$ cat config.mk
export PLATFORM = ihp-sg13g2
export DESIGN_NAME = serial_adder_ctrl
export DESIGN_NICKNAME = d
export VERILOG_FILES = /design/src/rtl/serial_add_pkg.sv /design/src/rtl/serial_adder_ctrl_fa_cell.sv /design/src/rtl/serial_adder_ctrl.sv
export SDC_FILE = /design/constraint.sdc
export NUM_CORES = 1
export LEC_CHECK = 0
export ABC_CLOCK_PERIOD_IN_PS = 2800
export BUFFER_PORTS_ARGS = -buffer_cell sg13g2_buf_2
export CAP_MARGIN = 15
export CORE_ASPECT_RATIO = 1.4
export CORE_UTILIZATION = 38
export DETAILED_ROUTE_END_ITERATION = 12
export HOLD_SLACK_MARGIN = 0.06
export SLEW_MARGIN = 20
export SYNTH_ARGS = -nofsm -noshare
export SYNTH_HDL_FRONTEND = slang
export SYNTH_SLANG_ARGS = --single-unit
$ cat constraint.sdc
create_clock -name clk -period 2.8 [get_ports clk]
set_input_delay 0.14 -clock clk [delete_from_list [all_inputs] [get_ports clk]]
set_output_delay 0.14 -clock clk [all_outputs]
set_load 0.01 [all_outputs]
$ cat src/rtl/serial_add_pkg.sv
// Shared constants for the bit-serial adder controller: FSM state encoding
// and the default operand width.
package serial_add_pkg;

  typedef enum logic [1:0] {
    ST_IDLE = 2'd0,
    ST_RUN  = 2'd1,
    ST_DONE = 2'd2
  } state_e;

  localparam int SA_WIDTH = 8;

endpackage : serial_add_pkg

$ cat src/rtl/serial_adder_ctrl_fa_cell.sv
// Combinational full adder: two NAND-level half adders plus an OR of their
// carries. One instance is time-shared across all operand bits.
module fa_cell (
  input  logic a_i,
  input  logic b_i,
  input  logic c_i,
  output logic s_o,
  output logic c_o
);

  logic h1_n1_s, h1_n2_s, h1_n3_s, h1_s_s, h1_c_s;
  logic h2_n1_s, h2_n2_s, h2_n3_s, h2_c_s;

  // Half adder 1: the four-NAND XOR, with the carry taken from the shared first NAND
  assign h1_n1_s = ~(a_i & b_i);
  assign h1_n2_s = ~(a_i & h1_n1_s);
  assign h1_n3_s = ~(b_i & h1_n1_s);
  assign h1_s_s  = ~(h1_n2_s & h1_n3_s);
  assign h1_c_s  = ~h1_n1_s;

  assign h2_n1_s = ~(h1_s_s & c_i);
  assign h2_n2_s = ~(h1_s_s & h2_n1_s);
  assign h2_n3_s = ~(c_i & h2_n1_s);
  assign s_o     = ~(h2_n2_s & h2_n3_s);
  assign h2_c_s  = ~h2_n1_s;

  assign c_o = h1_c_s | h2_c_s;

endmodule : fa_cell

$ cat src/rtl/serial_adder_ctrl.sv
// Bit-serial adder controller: runs one fa_cell over WIDTH operand bits, LSB
// first, framed by start/done. Define SERIAL_ADD_SUB_EN for the sub (a-b) mode.
module serial_adder_ctrl
  import serial_add_pkg::*;
#(
  parameter int WIDTH = SA_WIDTH
) (
  input  logic             clk,
  input  logic             rst,
  input  logic             start,
  input  logic [WIDTH-1:0] a,
  input  logic [WIDTH-1:0] b,
`ifdef SERIAL_ADD_SUB_EN
  input  logic             sub,
`endif
  output logic             busy,
  output logic             done,
  output logic [WIDTH-1:0] sum,
  output logic             carry
);

  localparam int CW = (WIDTH > 1) ? $clog2(WIDTH) : 1;
  localparam logic [CW-1:0] CNT_LAST = CW'(WIDTH - 1);
  localparam logic [CW-1:0] CNT_ONE  = CW'(1);

  state_e           state_q, state_d;
  logic [CW-1:0]    cnt_q, cnt_d;
  logic [WIDTH-1:0] a_sr_q, a_sr_d;
  logic [WIDTH-1:0] b_sr_q, b_sr_d;
  // Only WIDTH-1 result bits are stored; the cell's last sum bit completes the word
  logic [WIDTH-2:0] res_sr_q, res_sr_d;
  logic             cy_q, cy_d;
  logic [WIDTH-1:0] sum_q, sum_d;
  logic             carry_q, carry_d;
  logic             b_bit_s, cin_start_s;
  logic             fa_s_s, fa_c_s;

`ifdef SERIAL_ADD_SUB_EN
  logic sub_q, sub_d;

  assign b_bit_s     = b_sr_q[0] ^ sub_q;
  assign cin_start_s = sub;
`else
  assign b_bit_s     = b_sr_q[0];
  assign cin_start_s = 1'b0;
`endif

  fa_cell u_fa (
    .a_i (a_sr_q[0]),
    .b_i (b_bit_s),
    .c_i (cy_q),
    .s_o (fa_s_s),
    .c_o (fa_c_s)
  );

  // Next-state, datapath shift and result capture
  always_comb begin
    state_d  = state_q;
    cnt_d    = cnt_q;
    a_sr_d   = a_sr_q;
    b_sr_d   = b_sr_q;
    res_sr_d = res_sr_q;
    cy_d     = cy_q;
    sum_d    = sum_q;
    carry_d  = carry_q;
`ifdef SERIAL_ADD_SUB_EN
    sub_d    = sub_q;
`endif
    case (state_q)
      ST_IDLE: begin
        if (start) begin
          a_sr_d  = a;
          b_sr_d  = b;
          cy_d    = cin_start_s;
          cnt_d   = '0;
`ifdef SERIAL_ADD_SUB_EN
          sub_d   = sub;
`endif
          state_d = ST_RUN;
        end else begin
          state_d = ST_IDLE;
        end
      end
      ST_RUN: begin
        cy_d     = fa_c_s;
        res_sr_d = (WIDTH-1)'({fa_s_s, res_sr_q} >> 1);
        a_sr_d   = a_sr_q >> 1;
        b_sr_d   = b_sr_q >> 1;
        cnt_d    = cnt_q + CNT_ONE;
        if (cnt_q == CNT_LAST) begin
          sum_d   = {fa_s_s, res_sr_q};
          carry_d = fa_c_s;
          state_d = ST_DONE;
        end else begin
          state_d = ST_RUN;
        end
      end
      ST_DONE: begin
        state_d = ST_IDLE;
      end
      default: begin
        state_d = ST_IDLE;
      end
    endcase
  end

  // State and datapath registers
  always_ff @(posedge clk or posedge rst) begin
    if (rst) begin
      state_q  <= ST_IDLE;
      cnt_q    <= '0;
      a_sr_q   <= '0;
      b_sr_q   <= '0;
      res_sr_q <= '0;
      cy_q     <= 1'b0;
      sum_q    <= '0;
      carry_q  <= 1'b0;
`ifdef SERIAL_ADD_SUB_EN
      sub_q    <= 1'b0;
`endif
    end else begin
      state_q  <= state_d;
      cnt_q    <= cnt_d;
      a_sr_q   <= a_sr_d;
      b_sr_q   <= b_sr_d;
      res_sr_q <= res_sr_d;
      cy_q     <= cy_d;
      sum_q    <= sum_d;
      carry_q  <= carry_d;
`ifdef SERIAL_ADD_SUB_EN
      sub_q    <= sub_d;
`endif
    end
  end

  assign busy  = (state_q != ST_IDLE);
  assign done  = (state_q == ST_DONE);
  assign sum   = sum_q;
  assign carry = carry_q;

endmodule : serial_adder_ctrl

==> metrics.md, run 1 <==
| Metric | Value |
|---|---|
| Outcome | finished, final reports clean |
| Resized cells post-CTS | 0 |
| Mapped cell area | 3080 um2 |
| Worst Path Buf+Inv | 4 |
| Yosys warns | 1 |
| Worst EP arrival | 1.13 ns |
| RSZ-0062 raised after global routing | no |
| Die X | 111 um |
| Max-fanout violation count | 0 |
| Port Buffers | 29 |
| DR vias/cell | 6.48 |
| Hold depth | 3 |
| Switching share of power | 23.1% |
| Post-CTS setup buffer count | 0 |
| Area Growth Syn to Fin | 12.9% |
| DRC | 0 |
| Total gr overflow | 0 |
| Dpl hpwl | 3850 um |
| Register area share after synthesis | 60.4% |
| Share of cells above drive strength 1 | 20.9% |
| Sequential share of power | 63.2% |
| Initial DRC Count | 129 |
| Starting Density | 39.8% |
| CP max stage delay | 0.24 ns |
| Slew Limit Fails | 0 |
| Fill count | 463 |
| Hold Crit Class | in -> reg |
| Net Sw Power | 423 uW |
| Crit end category | output pin |
| Syn avg cell area | 20.8 um2 |
| Final setup viols | 0 |
| Synth Net Count | 167 |
| Core area | 7740 um2 |
| Placed inst area | 3340 um2 |
| Pwr Density | 527 nW/um2 |
| Critical hold path startpoint | b[7] |
| RePlAce Congestion | 0.487 |
| Later-pin clock latency in the skew report | 0.22 ns |
| Worst Tran Pin Value | 0.229 ns |
| Mapped Cells | 148 |
| Max Fanout on Critical Path | 7 |
| Achievable Freq | 0.784 GHz |
| Final Hold Viols | 0 |
| Via count | 1271 |
| N_taps | 0 |
| # nets final | 215 |
| Clock Tree Buf Depth | 2 |
| Total chip power | 1.84 mW |
| Core Rows | 27 |
| Initial antenna violation count | 0 |
| CTS hold repair buffers | 0 |
| Critical path cell sequence | buf_1, buf_1, buf_1, nor2b_1, buf_2 |
| Setup TNS Final | 0 ns |
| Netlist cell types | 22 |
| Largest net degree at the start of global routing | 9 |
| TritonCTS Sinks | 38 |
| Root buffer cell | buf_4 |
| WP data required | 2.66 ns |
| Critical R2R Capture | b_sr_q[4] |
| Critical-path top delay cell | dfrbpq_1 |
| CTS clock-pin slew for the worst setup and hold paths | 0.04 ns |
| Vias in the first global route | 1299 |
| Tcrit/Tclk final | 45.5% |
| Vert. Die Dim | 142 um |
| Final min period | 1.27 ns |
| Global-route wire length before repair | 8230 um |
| Startpoint types | flip-flop |
| Total CTS buffers | 9 |
| Hold path endpoint | b_sr_q[7] |
| CTS tree | done |
| Worst path top cell family by delay | buffers and inverters |
| Final std cell area, no fill | 3480 um2 |
| Worst Setup Slack, final | 1.53 ns |
| H-tree Lvls | 3 |
| Final core occ | 45.0% |
| Worst rel slew slack | 90.9% |
| Ant. Diodes | 0 |
| ANT nets after route | 0 |
| Power share of the clock group | 12.9% |
| Reg2reg start | state_q[0] |
| Max_cap viols | 0 |
| Most used cell, CP | buf_1 |
| Pre-CTS WS | 1.58 ns |
| Pleak | 283 nW |
| Tot GR Track Use | 4.87% |
| R2R setup slack | 1.62 ns |
| Final non-filler cell total | 196 |
| Wirelength, routed | 5100 um |
| Worst Reg2Reg Path Length in Cells | 6 |
| Total die area | 15700 um2 |
| Placed Cells | 185 |
| Fin Clk Skew | 0.00459 ns |
| Final Hold Slack | 0.0990 ns |
| Drt first pass iters | 4 |
| Max rail drop VDD | 1.90 mV |
| Wire per inst | 26.0 um |
| Logic pwr share | 23.9% |
| Int Pwr | 1.41 mW |
| I/O pin cnt | 30 |
| Yosys reg bits | 38 |
| CP Class | reg -> out |
worst min-delay path, delay by kind of cell:
kind	cells	cell delay [ns]
AND/OR/NAND/NOR	1	0.04
AO/OA/AOI/OAI	1	0.05
buffers and inverters	1	0.06
registers in the layout, summed over array words and instances, names as in the netlist:
name and count:
cy_q 1, sum 8, state_q 2, cnt_q 3
a_sr_q 8, b_sr_q 8, res_sr_q 7, carry 1
cells in the final DEF, fill, tap and decap left out:
cell type,count
nor2_1,5
buf_1,18
nand2_1,1
mux2_1,18
dfrbpq_1,38
a21oi_1,4
xnor2_1,2
nand3b_1,1
and2_1,1
buf_4,9
nor2b_1,4
nor2_2,2
nand2b_1,2
buf_2,29
nor2b_2,1
inv_1,8
nand3_1,2
or2_1,1
o21ai_1,35
a22oi_1,14
nand4_1,1
area by class of cell:
type	count	area [um2]	area share, %
inverter	6	32.7	0.937
sequential	38	1860	53.4
clock inverter	2	10.9	0.312
multi-input combinational	94	1050	30.3
clock buffer	9	131	3.75
timing repair buffer	47	394	11.3
per-layer routing:
metal   track usage (%)  wire length, um  vias to the layer above
Metal5                0               25                        -
Metal4                0              157                        3
Metal3             7.49             2220                       47
Metal2             12.7             2700                      564
Metal1                -                -                      657
Yosys cell counts, drive strengths merged:
cell type / n / area, um2
a21oi: 4 / 36.3
dfrbpq: 38 / 1860
a22oi: 14 / 152
and2: 1 / 9.07
nand3b: 1 / 12.7
o21ai: 35 / 318
mux2: 18 / 327
nand2b: 2 / 18.1
nor2: 7 / 58.1
inv: 6 / 32.7
nor2b: 5 / 49.0
nand3: 2 / 18.1
or2: 1 / 9.07
nand2: 1 / 7.26
xnor2: 2 / 29.0
buf: 10 / 136
nand4: 1 / 10.9
worst max-delay path by stage:
stage,start,to,slack (ns),depth (start not counted)
floorplan,rst,a_sr_q[0],1.79,1
global placement,rst,a_sr_q[5],1.60,5
detailed placement,rst,cnt_q[0],1.58,5
CTS,state_q[1],done,1.51,5
global route,state_q[1],done,1.41,5
finish,state_q[1],done,1.53,5
cells by family after synthesis:
logic type | after synthesis | share of synthesized area (%)
xor+xnor | 2 | 0.941
mux | 18 | 10.6
simple gates | 21 | 6.24
buf+inv | 16 | 5.47
flops | 38 | 60.4
compound gates | 53 | 16.4
power by group through the flow:
| stage | sequential (mW) | combinational [mW] | clock, mW |
|---|---|---|---|
| floorplan | 1.15 | 0.341 | 0 |
| CTS | 1.16 | 0.442 | 0.246 |
| detailed placement | 1.17 | 0.440 | 0 |
| global route | 1.18 | 0.488 | 0.266 |
| global placement | 1.16 | 0.426 | 0 |
| finish | 1.16 | 0.439 | 0.237 |
Note: power is estimated with default switching activity, not from simulation.
==> run 2, diff against run 1 <==
ABC_CLOCK_PERIOD_IN_PS = 1100   (was 2800)
clock period = 1.1 ns   (was 2.8 ns; I/O delays follow)
==> run 2 against run 1 <==
Flip-flop and latch count did not move. Die area unchanged. Cell count grew 9.2%. Register-to-register slack worse by 1.5 ns. Non-clock buffer count is 18 higher. Final area up 8.0%. Combinational power rose to 2.8 times the previous value. Clock skew decreased by 0.00087 ns. Critical endpoint is now a_sr_q[1]. Highest routed layer is now Metal4.
==> metrics.md, run 2 (synthesized netlist as in run 1, its figures left out) <==
| Metric | Value |
|---|---|
| WL Metal3 | 2250 um (+1.3%) |
| Wire per inst | 24.6 um (-5.5%) |
| Max Fanout on Critical Path | 7 (unchanged) |
| WP data required | 1.19 ns (-1.47 ns) |
| Drt first pass iters | 4 (unchanged) |
| Area Growth Syn to Fin | 22.0% |
| Commonest non-fill, non-tap cells in the layout | dfrbpq_1 (38), o21ai_1 (35), buf_2 (33), mux2_1 (18), buf_1 (17) |
| # nets final | 233 (+8.4%) |
| I/O pin cnt | 30 (unchanged) |
| CTS clock-pin slew for the worst setup and hold paths | 0.04 ns (about the same) |
| Worst Tran Pin Value | 0.205 ns (-0.0234 ns) |
| Startpoint types | input port |
| Metal4 Routed Length | 65 um (-59%) |
| CTS tree | done |
| Final min period | 1.02 ns |
| TritonCTS Sinks | 38 (unchanged) |
| Root buffer cell | buf_4 |
| Tcrit/Tclk final | 92.7% |
| Final std cell area, no fill | 3760 um2 (+8.0%) |
| N_taps | 0 (unchanged) |
| Ant. Diodes | 0 (unchanged) |
| Metal2 wire length | 2950 um (+9.3%) |
| Starting Density | 39.8% (unchanged) |
| H-tree Lvls | 3 (unchanged) |
| Global-route wire length before repair | 8700 um (+5.7%) |
| Outcome | finished, final reports clean |
| Tot GR Track Use | 5.08% (+0.20 points) |
| ANT nets after route | 0 (unchanged) |
| Final Hold Slack | 0.0659 ns (-0.0331 ns) |
| Setup TNS Final | 0 ns (unchanged) |
| Die X | 111 um (unchanged) |
| Final Hold Viols | 0 (unchanged) |
| Later-pin clock latency in the skew report | 0.23 ns (about the same) |
| Share of cells above drive strength 1 | 22.0% (+1.0 points) |
| Max rail drop VDD | 8.13 mV (+330%) |
| Largest net degree at the start of global routing | 9 (unchanged) |
| Dpl hpwl | 4070 um (+5.6%) |
| Worst rel slew slack | 91.8% (+0.93 points) |
| Fin Clk Skew | 0.00372 ns (-0.000869 ns) |
| Pre-CTS WS | 0.117 ns (-1.46 ns) |
| Final setup viols | 0 (unchanged) |
| Max_cap viols | 0 (unchanged) |
| RSZ-0062 raised after global routing | no |
| Pwr Density | 1270 nW/um2 (+140%) |
| Port Buffers | 29 (unchanged) |
| CP Class | in -> reg |
| Pleak | 274 nW (-3.4%) |
| Total gr overflow | 0 (unchanged) |
| Hold Crit Class | in -> reg |
| Placed inst area | 3400 um2 (+1.8%) |
| Vert. Die Dim | 142 um (unchanged) |
| Initial antenna violation count | 0 (unchanged) |
| Max-fanout violation count | 0 (unchanged) |
| Crit end category | flip-flop |
| Commonest non-fill, non-tap cell in the layout | dfrbpq_1 |
| DRC | 0 (unchanged) |
| Wirelength, routed | 5260 um (+3.2%) |
| Total die area | 15700 um2 (unchanged) |
| RePlAce Congestion | 0.501 (+2.9%) |
| Slew Limit Fails | 0 (unchanged) |
| Worst EP arrival | 1.11 ns (-0.02 ns) |
| Achievable Freq | 0.981 GHz |
| Initial DRC Count | 61 (-53%) |
| Core area | 7740 um2 (unchanged) |
| DR vias/cell | 6.03 (-7.0%) |
| Core Rows | 27 (unchanged) |
| Total CTS buffers | 9 (unchanged) |
| Worst Setup Slack, final | 0.0802 ns (-1.45 ns) |
| Clock Tree Buf Depth | 2 (unchanged) |
| Vias in the first global route | 1395 (+7.4%) |
| Via count | 1291 (+1.6%) |
[run 2: worst max-delay path, cell delays in order]
cell           delay (ns)
dlygate4sd3_1        0.35
buf_2                0.11
nor2b_2              0.22
buf_2                0.17
a22oi_1              0.08
o21ai_1              0.13
[run 2: metrics by stage]
stage,util [%],std cells,power (mW)
2_1_floorplan,-,148,3.79
3_3_place_gp,44.0,190,4.10
3_5_place_dp,44.0,190,4.16
4_1_cts,48.5,214,4.80
5_1_grt,48.6,214,5.03
6_report,48.6,214,4.77
[run 2: metal layers]
layer,vias up,share of wire (%),global-route usage (%)
Metal1,694,-,-
Metal2,577,56,13.8
Metal3,20,43,7.33
Metal4,0,1.2,0
Metal5,-,0,0
[run 2: cell type report]
type,count,area (um2)
Clock buffer,9,131
Fill cell,437,3980
Sequential cell,38,1860
Clock inverter,2,10.9
Multi-Input combinational cell,94,1050
Inverter,6,32.7
Timing Repair Buffer,65,673
[run 2: final timing paths]
check	start	to	slack (ns)	cells past startpoint
hold / removal	b[4]	b_sr_q[4]	0.07	3
max in group asynchronous	rst	b_sr_q[4]	0.71	3
hold reg to reg	a_sr_q[6]	a_sr_q[6]	0.30	2
setup / recovery	start	a_sr_q[1]	0.08	6
min in group asynchronous	rst	cy_q	0.28	3
setup reg to reg	state_q[0]	a_sr_q[1]	0.09	5
[run 2: where the power goes]
group | internal (mW) | total, mW | switching [mW]
registers | 2.68 | 2.93 | 0.245
clock network | 0.305 | 0.608 | 0.303
logic | 0.685 | 1.23 | 0.549
[run 2: timing repair]
item,CTS,global route
setup buffers,0,0
hold buffers,13,0
gates resized for setup,0,3
hold endpoints to repair,12,0
endpoints found under the setup margin,0,2
